## src/rtl/popcount10_weight_gen.sv

```systemverilog
// Exhaustive fixed-weight vector generator: emits every N-bit vector with exactly k ones,
// in ascending numeric order, one per valid/ready handshake.
`timescale 1ns/1ps

module popcount10_weight_gen #(
  parameter int N  = 10,
  parameter int KW = 4,
  parameter int IW = 8
) (
  input  logic          clk,
  input  logic          rst_n,
  input  logic          start,
  input  logic [KW-1:0] weight,
  output logic          busy,
  output logic          out_valid,
  input  logic          out_ready,
  output logic [N-1:0]  out_vec,
  output logic [IW-1:0] out_index,
  output logic          out_last,
  output logic          done,
  output logic          err
);

  typedef enum logic [1:0] {IDLE, RUN, DONE} state_t;

  localparam int PW = $clog2(N);

  state_t         state_q, state_d;
  logic [N-1:0]   top_q;
  logic [N-1:0]   low_mask, top_mask;
  logic [N-1:0]   lowest, ripple, run_bits, next_vec;
  logic [PW-1:0]  low_pos;
  logic           weight_ok;

  assign weight_ok = int'(weight) <= N;

  // First vector of the class is k ones bottom-aligned; the last one is the same run top-aligned.
  always_comb begin
    // NOTE: every always_comb output gets a default first so no path leaves it unassigned (no latch).
    low_mask = '0;
    top_mask = '0;
    for (int i = 0; i < N; i++) begin
      if (i < int'(weight))      low_mask[i] = 1'b1;
      if (i >= N - int'(weight)) top_mask[i] = 1'b1;
    end
  end

  // Successor: adding the lowest set bit clears the lowest run and sets the bit above it;
  // the run's remaining L-1 ones are then re-packed at bit 0.
  always_comb begin
    lowest  = out_vec & (~out_vec + N'(1));
    ripple  = out_vec + lowest;
    run_bits = out_vec ^ ripple;
    low_pos = '0;
    for (int i = N - 1; i >= 0; i--) begin
      if (out_vec[i]) low_pos = PW'(i);
    end
    next_vec = ripple | ((run_bits >> 2) >> low_pos);
  end

  always_ff @(posedge clk) begin
    // NOTE: sequential state uses non-blocking assignments so every register sees pre-edge values.
    if (!rst_n) state_q <= IDLE;
    else        state_q <= state_d;
  end

  always_comb begin
    state_d = state_q;
    case (state_q)
      IDLE:    if (start && weight_ok)   state_d = RUN;
      RUN:     if (out_ready && out_last) state_d = DONE;
      DONE:    state_d = IDLE;
      default: state_d = IDLE;
    endcase
  end

  always_comb begin
    busy      = 1'b0;
    out_valid = 1'b0;
    done      = 1'b0;
    case (state_q)
      RUN:  begin busy = 1'b1; out_valid = 1'b1; end
      DONE: begin busy = 1'b1; done = 1'b1; end
      default: ;
    endcase
  end

  always_ff @(posedge clk) begin
    if (!rst_n) begin
      out_vec   <= '0;
      out_index <= '0;
      out_last  <= 1'b0;
      top_q     <= '0;
      err       <= 1'b0;
    end else begin
      err <= 1'b0;
      case (state_q)
        IDLE: begin
          if (start) begin
            if (weight_ok) begin
              out_vec   <= low_mask;
              out_index <= '0;
              out_last  <= (low_mask == top_mask);
              top_q     <= top_mask;
            end else begin
              err <= 1'b1;
            end
          end
        end
        RUN: begin
          // In RUN out_valid is always high, so out_ready alone marks a handshake.
          if (out_ready && !out_last) begin
            out_vec   <= next_vec;
            out_index <= out_index + IW'(1);
            out_last  <= (next_vec == top_q);
          end
        end
        default: ;
      endcase
    end
  end

endmodule

```

## config.mk

```make
export PLATFORM = ihp-sg13g2
export DESIGN_NAME = popcount10_weight_gen
export DESIGN_NICKNAME = d
export VERILOG_FILES = /design/src/rtl/popcount10_weight_gen.sv
export SDC_FILE = /design/constraint.sdc
export NUM_CORES = 1
export LEC_CHECK = 0
export BUFFER_PORTS_ARGS = -buffer_cell sg13g2_buf_1
export CORE_ASPECT_RATIO = 0.75
export CORE_UTILIZATION = 55
export DETAILED_ROUTE_END_ITERATION = 10
export PLACE_DENSITY_LB_ADDON = 0.12
export SKIP_CTS_REPAIR_TIMING = 1
export SLEW_MARGIN = 20
export SYNTH_ARGS = -nofsm -noshare
export SYNTH_HDL_FRONTEND = slang
export SYNTH_SLANG_ARGS = --single-unit
```

## constraint.sdc

```tcl
create_clock -name clk -period 2.6 [get_ports clk]
set_input_delay 0.52 -clock clk [delete_from_list [all_inputs] [get_ports clk]]
set_output_delay 0.52 -clock clk [all_outputs]
set_load 0.005 [all_outputs]
```

# After elaboration in Yosys (flattened, before gate mapping)
# Cells that the tools add are included.
# op_classes
add_sub_neg	4
n_mul	0
div	0
order_cmp	21
eq_ne	9
shift	1
muxes	49
bitwise	4
reduce_logical	11
# ops
operator	n
4-bit 2-to-1 mux	10
10-bit 2-to-1 mux	3
1-bit 2-to-1 mux	27
8-bit 2-to-1 mux	3
10-bit == test	2
4-bit by 5-bit greater-or-equal comparator with 1-bit output (first input constant)	4
10-bit case mux with 2 select lines	1
3-bit by 4-bit less-than comparator with 1-bit output (first input constant)	4
8-bit case mux with 2 select lines	1
10-bit by 1-bit adder with 10-bit output (second input constant)	1
10-bit adder	1
10-bit AND	1
3-bit by 5-bit greater-or-equal comparator with 1-bit output (first input constant)	2
5-bit greater-or-equal comparator (first input constant)	2
2-bit != test (second input constant)	5
10-bit inverter	1
10-bit OR	1
8-bit by 4-bit >> shifter with 10-bit output	1
10-bit XOR	1
8-bit by 1-bit adder with 8-bit output (second input constant)	1
1-bit by 4-bit less-than comparator with 1-bit output (first input constant)	2
2-bit by 4-bit less-than comparator with 1-bit output (first input constant)	2
4-bit less-than comparator (first input constant)	2
3-bit AND reduction	2
16 further kinds	19
# totals
ff_bits	32
latch_bits	0
mem_bits_rw	0
rom_bits	0
wordCells	105
memories	0

# Logic depth before layout (Yosys ltp)
# Gate-level depths: netlist of the first run.
# depth
ltp_word	15
ltp_mapped	12
ltp_nobuf	9

# Least setup slack after synthesis of the first run
# Ideal clock, no wire load.
# synth_path
path_type	input port to flip-flop
from	input port weight[2]
to	register out_index[4]
setup_time_ns	0.123
arrival_time_ns	1.583
required_time_ns	2.477
slack_ns	0.893
stages	8
n_path_buf	2
path_cell_list	buf_1 > o21ai_1 > a21oi_1 > buf_1 > nor2b_1 > nand4_1 > xor2_1 > nor2_1
# synth_between
elab_chain_cells	3
# synth_lines
element	line	source
start, declared	13	input logic [KW-1:0] weight,
4-bit less-or-equal comparator	35	assign weight_ok = int'(weight) <= N;
2-bit != test (no line)	n/a	
4-bit AND reduction (no line)	n/a	
end signal, assigned	114	out_index <= out_index + IW'(1);
end, declared	18	output logic [IW-1:0] out_index,
# Every way passes these cells.
# A chain may end at the register's enable or synchronous reset.

# Final worst setup path of the first run
# layout_path
from	register out_vec[5]
to	register out_last
# layout_between
elab_chain_cells	11
# layout_lines
element	line	source
start, declared	17	output logic [N-1:0] out_vec,
start signal, assigned	101	out_vec <= low_mask;
start signal, assigned	113	out_vec <= next_vec;
parallel branches: the longest is 7 deep, another holds 10-bit by 1-bit adder with 10-bit output	n/a	
10-bit OR (*)	58	next_vec = ripple | ((run_bits >> 2) >> low_pos);
10-bit == test (*)	115	out_last <= (next_vec == top_q);
1-bit 2-to-1 mux (*)	112	if (out_ready && !out_last) begin
1-bit case mux with 2 select lines (*)	97	case (state_q)
end signal, assigned	103	out_last <= (low_mask == top_mask);
end signal, assigned	115	
end, declared	19	output logic out_last,
# Mark *: on every way between the ends. The select of a mux whose other input is x is not followed.

==> results of run 1 <==
-- logic make-up after synthesis --
kind of cell / Yosys count / share of synthesized area
other cells: 1 / 0.00160
compound gates: 88 / 0.198
flops: 32 / 0.345
mux: 4 / 0.0160
simple gates: 162 / 0.315
buf+inv: 36 / 0.0635
xor+xnor: 19 / 0.0607
-- stage by stage --
| step | utilization | std cells | total power [mW] | hold slack, ps | setup slack [ps] |
|---|---|---|---|---|---|
| finish | 0.645 | 418 | 1.36 | 318 | 520 |
| global route | 0.645 | 418 | 1.43 | 342 | 345 |
| CTS | 0.645 | 418 | 1.36 | 320 | 583 |
| detailed placement | 0.629 | 409 | 1.12 | 308 | 594 |
| global placement | 0.629 | 409 | 1.12 | 300 | 630 |
| floorplan | - | 373 | 1.02 | 280 | 893 |
-- cell type report --
| type | count | area (um2) | share of cell area |
|---|---|---|---|
| tie cells | 32 | 232 | 0.0455 |
| inverters | 16 | 87.1 | 0.0171 |
| flip-flops and latches | 32 | 1570 | 0.307 |
| repair buffers | 56 | 408 | 0.0800 |
| clock buffers | 9 | 131 | 0.0256 |
| multi-input cells | 273 | 2680 | 0.525 |
-- how the worst max path moves through the flow --
stage / end / slack, ps / cells past startpoint
after floorplan: out_index[4]$_SDFFE_PN0P_ / 890 / 8
after global placement: out_last$_SDFFE_PN0P_ / 630 / 10
after detailed placement: out_last$_SDFFE_PN0P_ / 590 / 10
after CTS: out_last$_SDFFE_PN0P_ / 580 / 10
after global routing: out_last$_SDFFE_PN0P_ / 340 / 10
final: out_last$_SDFFE_PN0P_ / 520 / 10
-- power by group through the flow --
stage | registers [mW] | clock network [mW] | logic [mW]
floorplan | 0.730 | 0 | 0.293
global placement | 0.734 | 0 | 0.382
detailed placement | 0.736 | 0 | 0.382
CTS | 0.729 | 0.244 | 0.384
global route | 0.731 | 0.264 | 0.437
finish | 0.729 | 0.237 | 0.393
-- state kept, by name, indices dropped and copies added (netlist names) --
signal and cells:
err 1, out_index 8, out_last 1, out_vec 10, state_q 2, top_q 10
-- critical path: stages, from the launching register on --
cell      delay [ps]
dfrbpq_1         260
buf_1            190
nor2_1            70
a221oi_1         270
o21ai_1          240
a221oi_1         180
nor2_1            80
a221oi_1         270
xor2_1           160
nand4_1          130
o21ai_1          110
-- Yosys cell counts --
cell type,number,share of area
nand2b_2,2,0.0064
dfrbpq_1,32,0.35
inv_1,16,0.019
nor2_1,47,0.075
or2_1,10,0.020
a221oi_1,13,0.042
buf_2,6,0.012
nand4_1,9,0.022
xnor2_1,5,0.016
a21o_1,6,0.017
a22oi_1,6,0.014
nand2_1,26,0.042
nor4_1,3,0.0072
nor3_1,13,0.026
and3_1,3,0.0084
and4_1,4,0.013
or4_1,2,0.0064
and2_1,13,0.026
o21ai_1,28,0.056
nand3b_1,1,0.0028
nor2b_1,8,0.016
a21oi_1,35,0.070
tiehi,1,0.0016
buf_4,4,0.013
buf_8,1,0.0052
mux2_1,4,0.016
nand2b_1,11,0.022
buf_1,9,0.014
nor4_2,1,0.0048
nand3_1,9,0.018
xor2_1,14,0.045
-- layer usage --
metal	track usage	part of all wire	vias up
Metal1	-	-	1331
Metal2	0.214	0.47	1163
Metal3	0.152	0.47	112
Metal4	0.00335	0.056	12
Metal5	0	0.0070	-
==> key figures, run 1 <==
Outcome
  – Status: complete, no violations

Clocking
  – Later-pin clock latency in the skew report: around 220 ps
  – H-Tree Depth: 3
  – CTS clk-pin slew, worst paths: 40 ps
  – CTS root buffer: buf_4
  – TritonCTS clock tree: built
  – Num CTS Buffers: 9
  – Bufs on Longest Clock Path: 2
  – CTS Sinks: 32

Timing
  – Worst-Margin Slew: ~430 ps
  – Final setup viols: 0
  – Max Transition Viols Final: 0
  – Max Fclk: ~0.48 GHz
  – Final hold violation count: 0
  – Minimum clock period: slightly above 2000 ps
  – Period utilization: 0.800
  – Skew final: slightly below 6 ps
  – Setup_tns: 0 ps
  – Slew headroom: 0.827
  – RSZ-0062 raised after global routing: no
  – Pins over their fanout limit: 0

Synthesis
  – Yosys reg bits: 32
  – Seq/Total Area, Yosys: 0.345
  – Cell variety after synth: 31
  – Mapped Cells: around 340
  – Mean post-synth cell area: roughly 13 um2
  – Synth Cell Area: roughly 0.0045 mm2
  – Yosys warning total: 1

Hold path
  – Hold Crit Depth: 2
  – Worst Hold Class: reg2reg
  – Worst Hold End: top_q[7]$_SDFFE_PN0P_
  – Hold Startpoint: top_q[7]$_SDFFE_PN0P_

Power and ir drop
  – Clock power frac: 0.174
  – Psw: 0.378 mW
  – Net Sw Frac: 0.278
  – Lkg Pwr: 185 nW
  – Reg power frac: 0.536
  – Logic pwr share: 0.290
  – Peak VDD IR: 0.00283 V
  – P_int: between 0.9 and 1 mW
  – PwrDens: about 270 mW/mm2

Die
  – Tapcells: 0
  – Die Y: about 110 um
  – Ports: 31
  – Initial Utilization: 0.574
  – Core area: slightly below 0.008 mm2
  – Row Count: 20
  – DIE AREA: approximately 0.016 mm2
  – Die X: roughly 140 um

Worst setup path
  – RR Startpoint: out_vec[5]$_SDFFE_PN0P_
  – Crit path kind: reg2reg
  – Worst EP required: between 2000 and 3000 ps
  – Reg2Reg Setup Slack: 520 ps
  – CP endpoint kind: flop
  – CP Data Arrival Time: around 2200 ps
  – Worst r2r dst: out_last$_SDFFE_PN0P_
  – Worst Setup SP: out_vec[5]$_SDFFE_PN0P_
  – CP Launch Type: flop
  – Register-to-Register Path Depth: 10
  – CP max FO: 7

Final layout
  – Fillers: ~470
  – Area Overhead vs Synth: 12.4%
  – # diodes: 0
  – Leading cell type in the layout, fill and taps excluded: buf_1
  – Fin nets: about 430
  – Final instance area: between 0.005 and 0.006 mm2
  – Share of cells above drive strength 1: 0.0311
  – Most frequent cells in the layout: 55 x buf_1, 47 x nor2_1, 35 x a21oi_1

Place
  – GP Congestion: around 0.54
  – Placed inst area: 0.00498 mm2
  – HPWL Detailed: around 8 mm
  – Port bufs: 30

Route
  – DRT iter0 DRCs: approximately 240
  – Drt via density: approximately 6.3
  – Metal2 wire length: around 4.6 mm
  – Metal4 wire length: about 550 um
  – Drt wl/cell: ~24 um
  – WL Metal3: around 4.6 mm
  – Post-route ant nets: 0
  – Residual DRC: 0
  – Post-Route WL: roughly 9.9 mm
  – Via count: 2618
  – Pre-antenna DRT Iters: 4

Global route
  – Initial antenna violation count: 0
  – First-pass GRT wire length: around 16 mm
  – Vias in the first global route: about 2600
  – Total grt overflow: 0
  – Largest net degree at the start of global routing: 9
  – GRT Total Usage: 0.0899

Run
  – Max cap viols: 0
No activity file was read; power rests on OpenSTA's default activity.
==> inputs of run 2 (changes only) <==
==> constraint.sdc (replaced) <==
create_clock -name clk -period 2.1 [get_ports clk]
set_input_delay 0.42 -clock clk [delete_from_list [all_inputs] [get_ports clk]]
set_output_delay 0.42 -clock clk [all_outputs]
set_load 0.005 [all_outputs]
==> key figures, run 2 (synthesis results as in run 1) <==
Timing
  – Slew headroom: 0.858 (was 0.827)
  – Minimum clock period: 1930 ps (was 2080 ps)
  – Final setup viols: 0 (unchanged)
  – Worst-Margin Slew: 356 ps (was 434 ps)
  – RSZ-0062 raised after global routing: no (unchanged)
  – Final hold violation count: 0 (unchanged)
  – Setup_tns: 0 ps (unchanged)
  – Skew final: 4.33 ps (was 5.87 ps)
  – Max Transition Viols Final: 0 (unchanged)
  – Period utilization: 0.919 (was 0.800)
  – Max Fclk: 0.518 GHz (was 0.481 GHz)
  – Pins over their fanout limit: 0 (unchanged)

Clocking
  – H-Tree Depth: 3 (unchanged)
  – Later-pin clock latency in the skew report: 220 ps (about the same)
  – CTS Sinks: 32 (unchanged)
  – CTS clk-pin slew, worst paths: 40 ps (about the same)
  – Num CTS Buffers: 9 (unchanged)
  – TritonCTS clock tree: built (unchanged)
  – CTS root buffer: buf_4 (unchanged)
  – Bufs on Longest Clock Path: 2 (unchanged)

Power and ir drop
  – Peak VDD IR: 0.00560 V (was 0.00283 V)
  – Reg power frac: 0.530 (was 0.536)
  – Clock power frac: 0.176 (was 0.174)
  – Logic pwr share: 0.294 (was 0.290)
  – Lkg Pwr: 188 nW (was 185 nW)
  – P_int: 1.22 mW (was 0.980 mW)
  – Psw: 0.481 mW (was 0.378 mW)
  – PwrDens: 329 mW/mm2 (was 266 mW/mm2)
  – Net Sw Frac: 0.282 (was 0.278)

Route
  – Post-Route WL: 9.88 mm (was 9.86 mm)
  – Post-route ant nets: 0 (unchanged)
  – Drt wl/cell: 23.1 um (was 23.6 um)
  – Drt via density: 6.40 (was 6.26)
  – Via count: 2739 (was 2618)
  – Pre-antenna DRT Iters: 5 (was 4)
  – DRT iter0 DRCs: 306 (was 237)
  – Residual DRC: 0 (unchanged)

Die
  – Row Count: 20 (unchanged)
  – Core area: 0.00791 mm2 (unchanged)
  – Tapcells: 0 (unchanged)
  – Die Y: 114 um (unchanged)
  – Ports: 31 (unchanged)
  – Die X: 140 um (unchanged)
  – Initial Utilization: 0.574 (unchanged)
  – DIE AREA: 0.0159 mm2 (unchanged)

Global route
  – Initial antenna violation count: 0 (unchanged)
  – GRT Total Usage: 0.0888 (was 0.0899)
  – First-pass GRT wire length: 15.8 mm (was 16.2 mm)
  – Total grt overflow: 0 (unchanged)
  – Largest net degree at the start of global routing: 9 (unchanged)
  – Vias in the first global route: 2646 (was 2639)

Place
  – HPWL Detailed: 7.85 mm (was 8.00 mm)
  – Port bufs: 30 (unchanged)
  – Placed inst area: 0.00505 mm2 (was 0.00498 mm2)
  – GP Congestion: 0.496 (was 0.538)

Worst setup path
  – CP Data Arrival Time: 2020 ps (was 2170 ps)
  – Slowest stage delay, CP: 250 ps (was 270 ps)
  – CP max FO: 8 (was 7)
  – Slowest stage cell, crit path: a221oi_1 (unchanged)
  – Worst-path cell chain: buf_1, nor2_1, nand4_1, nand3_1, a221oi_1, nor2_1, a221oi_1, xor2_1, nand4_1, o21ai_1 (was buf_1, nor2_1, a221oi_1, o21ai_1, a221oi_1, nor2_1, a221oi_1, xor2_1, nand4_1, o21ai_1)
  – Worst EP required: 2190 ps (was 2690 ps)
  – Crit path kind: reg2reg (unchanged)
  – CP Launch Type: flop (unchanged)
  – CP endpoint kind: flop (unchanged)

Final layout
  – Share of cells above drive strength 1: 0.0350 (was 0.0311)
  – # diodes: 0 (unchanged)
  – Leading cell type in the layout, fill and taps excluded: buf_1 (unchanged)
  – Most frequent cells in the layout: 63 x buf_1, 47 x nor2_1, 35 x a21oi_1 (was 55 x buf_1, 47 x nor2_1, 35 x a21oi_1)
  – Fin nets: 438 (was 428)
  – Largest regs: out_vec x10, top_q x10, out_index x8 (unchanged)
  – Area Overhead vs Synth: 14.1% (was 12.4%)
  – Final instance area: 0.00518 mm2 (was 0.00511 mm2)

Hold path
  – Worst Hold Class: reg2reg (unchanged)

Outcome
  – Status: complete, no violations (unchanged)

Run
  – Max cap viols: 0 (unchanged)
[run 2: cell types whose count changed in the layout (fill, tap and decap cells not counted), sizes merged]
cell  change
buf      +10
[run 2: path summary, 6_finish.rpt]
kind,from,end,slack (ps),cells past startpoint
min,top_q[0]$_SDFFE_PN0P_,top_q[0]$_SDFFE_PN0P_,320,2
min reg2reg,top_q[0]$_SDFFE_PN0P_,top_q[0]$_SDFFE_PN0P_,320,2
max,out_vec[1]$_SDFFE_PN0P_,out_last$_SDFFE_PN0P_,170,10
max reg2reg,out_vec[1]$_SDFFE_PN0P_,out_last$_SDFFE_PN0P_,170,10
[run 2: area by class of cell]
| type | instances | area (um2) |
|---|---|---|
| multi-input cells | 273 | 2680 |
| inverters | 16 | 87.1 |
| repair buffers | 66 | 484 |
| tie cells | 32 | 232 |
| fillers | 429 | 2730 |
| clock buffers | 9 | 131 |
| flip-flops and latches | 32 | 1570 |
[run 2: power by group through the flow]
stage	Sequential [mW]	Clock, mW	Combinational, mW
after detailed placement	0.911	0	0.484
final	0.903	0.300	0.500
after global routing	0.906	0.335	0.552
after CTS	0.902	0.308	0.487
after global placement	0.911	0	0.483
after floorplan	0.903	0	0.362
[run 2: layer usage]
metal,share of wire,routed length (um),vias to the layer above,global-route usage
Metal1,-,-,1362,-
Metal2,0.46,4550,1249,0.214
Metal3,0.48,4710,124,0.148
Metal4,0.061,604,4,0.00213
Metal5,0.0011,11,-,0
[run 2: metrics by stage]
step	hold WS [ps]	setup WS [ps]	total power [mW]	std cells	util
final	318	170	1.70	428	0.655
after global routing	333	0.874	1.79	428	0.655
after CTS	316	227	1.70	428	0.655
after detailed placement	300	241	1.39	419	0.639
after global placement	303	205	1.39	419	0.639
after floorplan	280	493	1.27	373	-
[run 2: worst max-delay path: cells and delay by family, from the launching register on]
family	cells	cell delay, ps
simple gates	5	640
compound gates	3	600
flops	1	220
buf+inv	1	180
xor+xnor	1	160
